===== src/rtl/dual_fetch_queue.sv =====
// Dual-port instruction fetch unit with a circular fetch queue that feeds decode two at a time.
// Define DUAL_FETCH_PERF_EN to add the fetched/full/redirect performance counters.
module dual_fetch_queue #(
    parameter int unsigned QDEPTH     = 4,
    parameter int unsigned RESET_PC   = 0,
    parameter int unsigned IMEM_WORDS = 64
) (
    input  logic        clk,
    input  logic        rst,
    output logic [31:0] imem_addr0,
    output logic [31:0] imem_addr1,
    input  logic [31:0] imem_rd0,
    input  logic [31:0] imem_rd1,
    input  logic        redirect_valid,
    input  logic [31:0] redirect_pc,
    input  logic [1:0]  deq_num,
    output logic        out_valid0,
    output logic [31:0] out_instr0,
    output logic [31:0] out_pc0,
    output logic        out_valid1,
    output logic [31:0] out_instr1,
    output logic [31:0] out_pc1
`ifdef DUAL_FETCH_PERF_EN
    ,
    output logic [31:0] perf_fetched,
    output logic [31:0] perf_full_cycles,
    output logic [31:0] perf_redirects
`endif
);

    localparam int unsigned PW = $clog2(QDEPTH);
    localparam int unsigned CW = $clog2(QDEPTH + 1);
    localparam int unsigned AW = $clog2(IMEM_WORDS);

    logic [AW-1:0] r_pc;
    logic [CW-1:0] r_count;
    logic [PW-1:0] r_head;
    logic [PW-1:0] r_tail;
    logic [AW-1:0] r_qPc    [QDEPTH];
    logic [31:0]   r_qInstr [QDEPTH];

    logic [AW-1:0] w_pcPlus1;
    logic [PW-1:0] w_headPlus1;
    logic [PW-1:0] w_tailPlus1;
    logic [1:0]    w_deqReq;
    logic [1:0]    w_effDeq;
    logic [CW-1:0] w_free;
    logic [1:0]    w_enqNum;
    logic          w_unusedRedirect;

    assign w_pcPlus1   = r_pc + AW'(1);
    assign w_headPlus1 = r_head + PW'(1);
    assign w_tailPlus1 = r_tail + PW'(1);

    assign imem_addr0 = 32'(r_pc);
    assign imem_addr1 = 32'(w_pcPlus1);

    // Pop request is clamped to what is queued; fetch width is limited by free slots at cycle start
    assign w_deqReq = (deq_num == 2'd3) ? 2'd2 : deq_num;
    assign w_effDeq = (CW'(w_deqReq) > r_count) ? r_count[1:0] : w_deqReq;
    assign w_free   = CW'(QDEPTH) - r_count;
    assign w_enqNum = (w_free >= CW'(2)) ? 2'd2 : w_free[1:0];

    // Only the in-range low bits of the redirect target matter
    assign w_unusedRedirect = ^redirect_pc;

    assign out_valid0 = (r_count >= CW'(1));
    assign out_valid1 = (r_count >= CW'(2));
    assign out_pc0    = 32'(r_qPc[r_head]);
    assign out_instr0 = r_qInstr[r_head];
    assign out_pc1    = 32'(r_qPc[w_headPlus1]);
    assign out_instr1 = r_qInstr[w_headPlus1];

    always_ff @(posedge clk) begin
        if (rst) begin
            r_pc    <= AW'(RESET_PC);
            r_count <= '0;
            r_head  <= '0;
            r_tail  <= '0;
        end else if (redirect_valid) begin
            r_pc    <= redirect_pc[AW-1:0];
            r_count <= '0;
            r_head  <= '0;
            r_tail  <= '0;
        end else begin
            r_pc    <= r_pc + AW'(w_enqNum);
            r_count <= r_count - CW'(w_effDeq) + CW'(w_enqNum);
            r_head  <= r_head + PW'(w_effDeq);
            r_tail  <= r_tail + PW'(w_enqNum);
        end
    end

    // Storage has no reset; validity is tracked entirely by count
    always_ff @(posedge clk) begin
        if (!rst && !redirect_valid) begin
            if (w_enqNum != 2'd0) begin
                r_qPc[r_tail]    <= r_pc;
                r_qInstr[r_tail] <= imem_rd0;
            end
            if (w_enqNum == 2'd2) begin
                r_qPc[w_tailPlus1]    <= w_pcPlus1;
                r_qInstr[w_tailPlus1] <= imem_rd1;
            end
        end
    end

`ifdef DUAL_FETCH_PERF_EN
    logic [31:0] r_perfFetched;
    logic [31:0] r_perfFullCycles;
    logic [31:0] r_perfRedirects;

    always_ff @(posedge clk) begin
        if (rst) begin
            r_perfFetched    <= '0;
            r_perfFullCycles <= '0;
            r_perfRedirects  <= '0;
        end else if (redirect_valid) begin
            r_perfRedirects <= r_perfRedirects + 32'd1;
        end else begin
            r_perfFetched <= r_perfFetched + 32'(w_enqNum);
            if (r_count == CW'(QDEPTH)) begin
                r_perfFullCycles <= r_perfFullCycles + 32'd1;
            end
        end
    end

    assign perf_fetched     = r_perfFetched;
    assign perf_full_cycles = r_perfFullCycles;
    assign perf_redirects   = r_perfRedirects;
`endif

endmodule


===== config.mk =====
export PLATFORM = ihp-sg13g2
export DESIGN_NAME = dual_fetch_queue
export DESIGN_NICKNAME = d
export VERILOG_FILES = /design/src/rtl/dual_fetch_queue.sv
export SDC_FILE = /design/constraint.sdc
export NUM_CORES = 1
export LEC_CHECK = 0
export ABC_CLOCK_PERIOD_IN_PS = 1350
export BUFFER_PORTS_ARGS = -buffer_cell sg13g2_buf_2
export CAP_MARGIN = 20
export CORE_MARGIN = 24
export CORE_UTILIZATION = 50
export CTS_BUF_LIST = sg13g2_buf_4
export DETAILED_ROUTE_END_ITERATION = 8
export MAX_ROUTING_LAYER = Metal4
export PLACE_DENSITY = 0.9
export SYNTH_ARGS = -nofsm -noshare
export SYNTH_HDL_FRONTEND = slang
export SYNTH_SLANG_ARGS = --single-unit

===== constraint.sdc =====
create_clock -name clk -period 1.35 [get_ports clk]
set_clock_uncertainty 0.1 [all_clocks]
set_input_delay 0 -clock clk [delete_from_list [all_inputs] [get_ports clk]]
set_output_delay 0 -clock clk [all_outputs]
set_load 0.05 [all_outputs]

# [Word level (Yosys, flattened, before mapping)]
# Memory sizes are Yosys's and may differ from the RTL's. A register that Yosys moved wholly into a read port is not among the register bits.
# Index checks and enable logic that the tools add are counted.
[totals] reg_bits=13 ram_bits=152 in_bits=101 out_inout_bits=194 elab_cells=38 memories=2
[memory_table] memory="r_qInstr" words=4 width=32 rd=2 rd_clocked_by_memory_dff=1 wr=2 line_no="40" source="logic [31:0] r_qInstr [QDEPTH];"
[memory_table] memory="r_qPc" words=4 width=6 rd=2 rd_clocked_by_memory_dff=1 wr=2 line_no="39" source="logic [AW-1:0] r_qPc [QDEPTH];"
[op_classes] add_sub_neg=9 order_cmp=4 eq_ne=2 muxes=12 reduce_logical=5
[op_table] operator="2-to-1 mux 2 bit" n=5
[op_table] operator="adder 6 x 1 -> 6 bit, second input constant" n=1
[op_table] operator="adder 6 x 2 -> 6 bit" n=1
[op_table] operator="greater-or-equal comparator 3 x 2 -> 1 bit, second input constant" n=2
[op_table] operator="2-to-1 mux 1 bit" n=6
[op_table] operator="2-to-1 mux 6 bit" n=1
[op_table] operator="adder 2 x 1 -> 2 bit, second input constant" n=2
[op_table] operator="adder 2 bit" n=2
[op_table] operator="equality test 2 bit, second input constant" n=2
[op_table] operator="adder 3 x 2 -> 3 bit" n=1
[op_table] operator="greater-or-equal comparator 3 x 1 -> 1 bit, second input constant" n=1
[op_table] operator="greater-than comparator 2 x 3 -> 1 bit" n=1
[op_table] operator="subtractor 3 x 2 -> 3 bit" n=1
[op_table] operator="subtractor 3 bit, first input constant" n=1
[op_table] operator="zero test 1 bit" n=2
[op_table] operator="nonzero test 2 bit" n=1
[op_table] operator="OR reduction 2 bit" n=1
[op_table] operator="logical AND 1 bit" n=1

# [Logic depth before layout (Yosys ltp)]
# Gate-level depths: netlist of the first run.
[logic_depth] word_depth=7 depth_mapped=10 ltp_nobuf=6

# [Worst setup path after synthesis of the first run]
# No wires, ideal clock.
[synth_path] path_type="register to register" start="register r_pc[1]" end="memory r_qPc[3][5] (netlist name)" t_arrival_ns=1.577 t_required_ns=1.120 setup_slack_ns=-0.457 path_stages_with_launch=8 synth_period_minus_slack_ns=1.807 path_cell_list="dfrbpq_1 -> buf_16 -> and2_2 -> buf_8 -> nand4_1 -> xnor2_1 -> o21ai_1 -> o21ai_1"
[synth_lines] element="start: declaration" line_no="35" source="logic [AW-1:0] r_pc;"
[synth_lines] element="start signal: assignment" line_no="76" source="r_pc <= AW'(RESET_PC);"
[synth_lines] element="start signal: assignment" line_no="81" source="r_pc <= redirect_pc[AW-1:0];"
[synth_lines] element="start signal: assignment" line_no="86" source="r_pc <= r_pc + AW'(w_enqNum);"
[synth_lines] element="end: declaration" line_no="39"

# [Worst setup path after layout of the first run]
[layout_path] start="register r_pc[1]" end="output imem_addr1[5]"
[layout_via] elab_chain_len=1
[layout_lines] element="adder 6 x 1 -> 6 bit" line_no="51" source="assign w_pcPlus1 = r_pc + AW'(1);"
[layout_lines] element="end: declaration" line_no="11" source="output logic [31:0] imem_addr1,"
# No other way between the ends.

==> results of run 1 <==
==> cell type report <==
cell class / instances / area share, %
flip-flops and latches: 165 / 30.10
repair buffers: 486 / 25.88
clock inverters: 5 / 0.1011
multi-input cells: 674 / 32.52
tie cells: 269 / 7.253
inverters: 74 / 1.503
clock buffers: 49 / 2.642
==> power breakdown <==
part           switching (mW)  internal [mW]
Combinational            2.24           1.62
Sequential              0.598           7.69
Clock                    1.37           1.34
Total                    4.20           10.6
==> synthesized netlist by cell type (all sizes together) <==
cell / count / area, µm²
a21o: 4 / 50.80
a21oi: 25 / 232.2
a221oi: 6 / 87.09
a22oi: 133 / 1443
and2: 11 / 101.6
buf: 215 / 2065
dfrbpq: 165 / 8083
inv: 74 / 402.8
mux2: 16 / 290.3
mux4: 76 / 2896
nand2: 80 / 580.6
nand2b: 45 / 408.2
nand3: 112 / 1016
nand3b: 3 / 38.10
nand4: 1 / 10.89
nor2: 28 / 206.8
nor2b: 12 / 112.5
nor3: 16 / 159.7
nor4: 1 / 10.89
o21ai: 91 / 825.6
or2: 3 / 27.22
tiehi: 1 / 7.258
tielo: 1 / 7.258
xnor2: 7 / 101.6
xor2: 4 / 58.06
==> cells by family (layout without fill, tap and decap cells) <==
family / Yosys count / in the layout / synth area share (%)
other: 2 / 269 / 0.07551
xor gates and xnor gates: 11 / 11 / 0.8306
muxes: 92 / 92 / 16.58
AOI/OAI and AO/OA: 259 / 259 / 13.73
buffers and inverters: 289 / 614 / 12.84
and+or+nand+nor: 312 / 312 / 13.90
DFF: 165 / 165 / 42.05
==> registers in the layout, indices dropped and copies added (netlist names) <==
register / flops
r_count: 3
r_tail: 2
r_pc: 6
r_qPc: 24
r_head: 2
r_qInstr: 128
==> per-stage QoR <==
stage          hold WS [ns]  util, %
4_1_cts            0.008813    68.02
2_1_floorplan       0.01079        -
3_3_place_gp        0.06809    59.35
5_1_grt             0.01461    71.30
3_5_place_dp        0.07382    59.35
6_report            0.04808    71.30
==> worst max-delay path, delay by kind of cell, from the launching register on <==
| family | cells | cell delay (ns) |
|---|---|---|
| xor+xnor | 1 | 0.22 |
| flops | 1 | 0.20 |
| simple gates | 2 | 0.27 |
| buf+inv | 2 | 0.23 |
==> what timing repair did <==
item                                   in CTS  in global routing
pin swaps                                   6                 20
setup endpoints to repair                 191                224
setup buffers                              28                 51
resized for setup                         143                133
hold buffers                               77                  0
endpoints found under the hold margin     142                  0
==> path summary, 6_finish.rpt <==
| path | cells past startpoint | from | slack, ns | to |
|---|---|---|---|---|
| setup / recovery | 5 | r_pc[1] | -0.08 | imem_addr1[5] |
| hold / removal | 3 | rst | 0.05 | r_pc[1] |
| setup reg to reg | 7 | r_count[0] | -0.06 | r_qInstr[2][1] |
| hold reg to reg | 2 | r_qInstr[3][27] | 0.20 | r_qInstr[3][27] |
==> per-layer routing <==
| layer | track usage [%] | up-vias | routed length (µm) |
|---|---|---|---|
| Metal5 | - | - | 0 |
| Metal4 | 1.161 | 0 | 6531 |
| Metal3 | 17.46 | 888 | 23490 |
| Metal2 | 31.24 | 5383 | 30330 |
| Metal1 | - | 5079 | - |
==> metrics.cfg, run 1 <==
[cts]
cts.clk_slew.worst_paths_ns=0.05
cts_root_buf=buf_4
cts_tree=built
clock_latency_ns=0.41
clock-sinks=165
cts_buffers=49
clock_path_buffers=3
htreeDepth=5

[detailed_routing]
drt-total-wl_mm=60.35
vias_per_cell=6.591
dr.pass1.iters=5
wire_per_inst_um=35.05
drc=0
drt_iter0_drc=1134
antenna_left=0
vias=11350

[yosys]
syn_area_mm2=0.01923
syn_avg_cell_area_um2=17.02
syn_inst=1130
yosysWarnings=1
yosysSeqAreaShare_pct=42.05
synth.distinct_cells=34
ys_ff_latch=165

[job]
maxCapViolCount=0

[sta]
max_freq_mhz=700.3
rsz0062_at_grt=yes
drv_slew=0
fanout_violations=1
tightest_slew_ns=0.2136
finalCritPeriodShare_pct=105.8
timing.final.crit_period_ns=1.428
tns_ns=-1.614
setup_viol=64
setup_slack_ns=-0.07800
hold_violations=0
relSlewSlack_pct=91.48

[status]
outcome=complete, but fails checks
violations=fanout limit, setup timing

[final_layout]
fillerInstances=1508
mostFrequentLayoutCells=tiehi, dfrbpq_1, buf_2
multi_input_area_mm2=0.008755
synthToLayoutAreaGrowth_pct=40.00
final_nets=1820
final-seq-area_mm2=0.008101
num_antenna_cells=0
fin_area_mm2=0.02692
final_common_cell=tiehi
drive_above_1_share_pct=22.18
final_cells=1722

[floorplan]
top_level_ports=295
start_util_pct=50.93
die_h_um=244.1
coreArea_mm2=0.03775
die-area_mm2=0.05958
taps=0
dieWidth_um=244.1
num_rows=51

[global_route]
grt_antenna_before_repair=0
grt_usage_pct=16.69
grt_pass1_wl_mm=82.32
grt_start_max_net_pins=17
grt.overflow.total=0
grt_pass1_vias=10740

[placed_design]
hpwlAfterDp_mm=38.93
dpl_cell_area_mm2=0.02241
pre_cts_ws_ns=-0.07712
numPlacedInstances=1522
gp_congestion=0.7607
io_buffers=164

[setup_path]
cpMostUsedCell=buf_8
crit_path_end_kind=output pin
crit_chain=and2_2 -> buf_8 -> nand4_1 -> xnor2_1 -> buf_8
required_ns=1.25
crit_path_max_incr_delay_ns=0.22
crit_slowest_cell=xnor2_1
arrival_ns=1.33
crit_path_start_kind=flip-flop
worst-path-max-fanout=4
worstSetupPathType=reg -> out

[power_and_ir_drop]
vdd_drop_max_mv=12.25
p_leak_nw=950.0
cellPowerDensity_mw_per_mm2=551.8
finalPower_mw=14.85

[hold_path]
min_path_type=in -> reg

(Power assumes the default switching activity.)
==> inputs of run 2 (changes only) <==
Settings changed: ABC_CLOCK_PERIOD_IN_PS 1350 to 1660, PLACE_DENSITY 0.9 to 0.87.
Clock period 1.35 ns to 1.66 ns, I/O delays scaled along.
==> run 2 against run 1 <==
  * The run ends with fanout limit unresolved
  * Core utilization is 7.4 points lower
  * Clock power decreased by 21%
  * Sequential share of layout area grew 3.4 points
  * Critical path depth increased by 3
  * Sequential power is 19% lower
  * Cell area is 10% lower
  * Via count fell by 10%
  * Final cell count decreased by 4.8%
  * Largest cell class unchanged
  * Highest routed layer unchanged
==> metrics.cfg, run 2 (synthesis gave the netlist of run 1 again) <==
[power_and_ir_drop]
finalPower_mw=11.50  ; -23%
cellPowerDensity_mw_per_mm2=476.6  ; -14%
p_leak_nw=1019  ; +7.2%
vdd_drop_max_mv=10.77  ; -12%

[sta]
relSlewSlack_pct=86.64  ; -4.8 points
drv_slew=0  ; unchanged
fanout_violations=1  ; unchanged
max_freq_mhz=633.8
setup_viol=0  ; -100%
hold_ws_ns=0.02704  ; -0.02104 ns
finalCritPeriodShare_pct=95.04
timing.final.crit_period_ns=1.578
tightest_slew_ns=0.3349  ; +0.1213 ns
hold_violations=0  ; unchanged

[detailed_routing]
drc=0  ; unchanged
antenna_left=0  ; unchanged
wire_per_inst_um=31.01  ; -12%
drt-total-wl_mm=50.85  ; -16%
vias_per_cell=6.218  ; -5.7%
vias=10200  ; -10%
drt_iter0_drc=793  ; -30%
dr.pass1.iters=5  ; unchanged

[hold_path]
min_path_type=in -> reg

[floorplan]
start_util_pct=50.93  ; unchanged
die_h_um=244.1  ; unchanged
num_rows=51  ; unchanged
top_level_ports=295  ; unchanged
dieWidth_um=244.1  ; unchanged
taps=0  ; unchanged
die-area_mm2=0.05958  ; unchanged
coreArea_mm2=0.03775  ; unchanged

[final_layout]
mostFrequentLayoutCells=buf_2, tiehi, dfrbpq_1
largest-register=r_qInstr
synthToLayoutAreaGrowth_pct=25.50
num_antenna_cells=0  ; unchanged
post-route-util_pct=63.91  ; -7.4 points
fin_area_mm2=0.02413  ; -10%
drive_above_1_share_pct=16.89  ; -5.3 points
reg_top3=r_qInstr: 128 flops, r_qPc: 24 flops, r_pc: 6 flops
final_common_cell=buf_2
final_nets=1738  ; -4.5%
largest_reg_flops=128  ; unchanged

[setup_path]
crit_slowest_cell=dfrbpq_1
arrival_ns=1.75  ; +0.42 ns
crit_chain=buf_1 -> inv_1 -> nand2_2 -> nor3_2 -> buf_1 -> buf_1 -> a22oi_1 -> nand2_1
crit_path_max_incr_delay_ns=0.24  ; +0.02 ns
worstSetupPathType=reg -> reg
worst-path-max-fanout=7  ; +3
crit_path_start_kind=flip-flop
required_ns=1.83  ; +0.58 ns
crit_path_end_kind=flip-flop
cpMostUsedCell=buf_1

[cts]
htreeDepth=5  ; unchanged
clock_path_buffers=3  ; unchanged
cts_tree=built
cts_buffers=49  ; unchanged
cts.clk_slew.worst_paths_ns=0.05  ; about the same
cts_root_buf=buf_4
clock_latency_ns=0.40  ; about the same
clock-sinks=165  ; unchanged

[placed_design]
io_buffers=164  ; unchanged
dpl_cell_area_mm2=0.02192  ; -2.2%
gp_congestion=0.7408  ; -2.6%
hpwlAfterDp_mm=38.53  ; -1.0%

[global_route]
grt_pass1_wl_mm=76.17  ; -7.5%
grt_antenna_before_repair=0  ; unchanged
grt_start_max_net_pins=17  ; unchanged
grt_pass1_vias=10410  ; -3.1%
grt_usage_pct=15.17  ; -1.5 points
grt.overflow.total=0  ; unchanged

[status]
outcome=complete, but fails checks
violations=fanout limit

[job]
maxCapViolCount=0  ; unchanged

==> run 2: report_power, final <==
part           internal [mW]  total [mW]  switching, mW
Combinational          0.981        2.65           1.67
Sequential              6.25        6.70          0.443
Clock                   1.09        2.15           1.06
Total                   8.32        11.5           3.18
==> run 2: final cells by class <==
class | count | area, µm²
clock buffer | 49 | 711.2
clock inverter | 5 | 27.22
fill | 1805 | 13620
inverter | 74 | 402.8
multi-input combinational | 674 | 8671
sequential | 165 | 8090
tie | 269 | 1952
timing repair buffer | 404 | 4275
==> run 2: timing repair <==
item | in CTS | in global routing
hold endpoints to repair | 141 | 2
pin swaps | 1 | 3
setup buffers | 1 | 4
endpoints found under the setup margin | 35 | 91
gates resized for setup | 4 | 13
hold buffers | 82 | 2
==> run 2: routing by layer <==
| metal | track usage [%] | up-vias | routed length [µm] |
|---|---|---|---|
| Metal1 | - | 4914 | - |
| Metal2 | 27.32 | 4715 | 25290 |
| Metal3 | 16.88 | 569 | 21790 |
| Metal4 | 0.8671 | 0 | 3764 |
| Metal5 | - | - | 0 |
==> run 2: worst paths after layout <==
check                   end  slack [ns]  cells past startpoint      startpoint
max          r_qInstr[3][3]        0.08                      8       r_tail[0]
min                 r_pc[4]        0.03                      3             rst
max reg2reg  r_qInstr[3][3]        0.08                      8       r_tail[0]
min reg2reg  r_qInstr[3][5]        0.20                      2  r_qInstr[3][5]
==> run 2: critical path: cells and delay by family (launching register included) <==
| kind | cells | cell delay [ns] |
|---|---|---|
| AND/OR/NAND/NOR | 3 | 0.31 |
| buffers and inverters | 4 | 0.67 |
| AO/OA/AOI/OAI | 1 | 0.12 |
| flip-flops | 1 | 0.24 |
==> run 2: per-stage QoR <==
stage          setup slack (ns)  cells  setup TNS (ns)
6_report                0.08230   1640               0
5_1_grt               -0.006190   1640       -0.006190
4_1_cts                0.006946   1634               0
3_5_place_dp            0.07252   1497               0
3_3_place_gp             0.1417   1497               0
2_1_floorplan           0.01932   1397               0
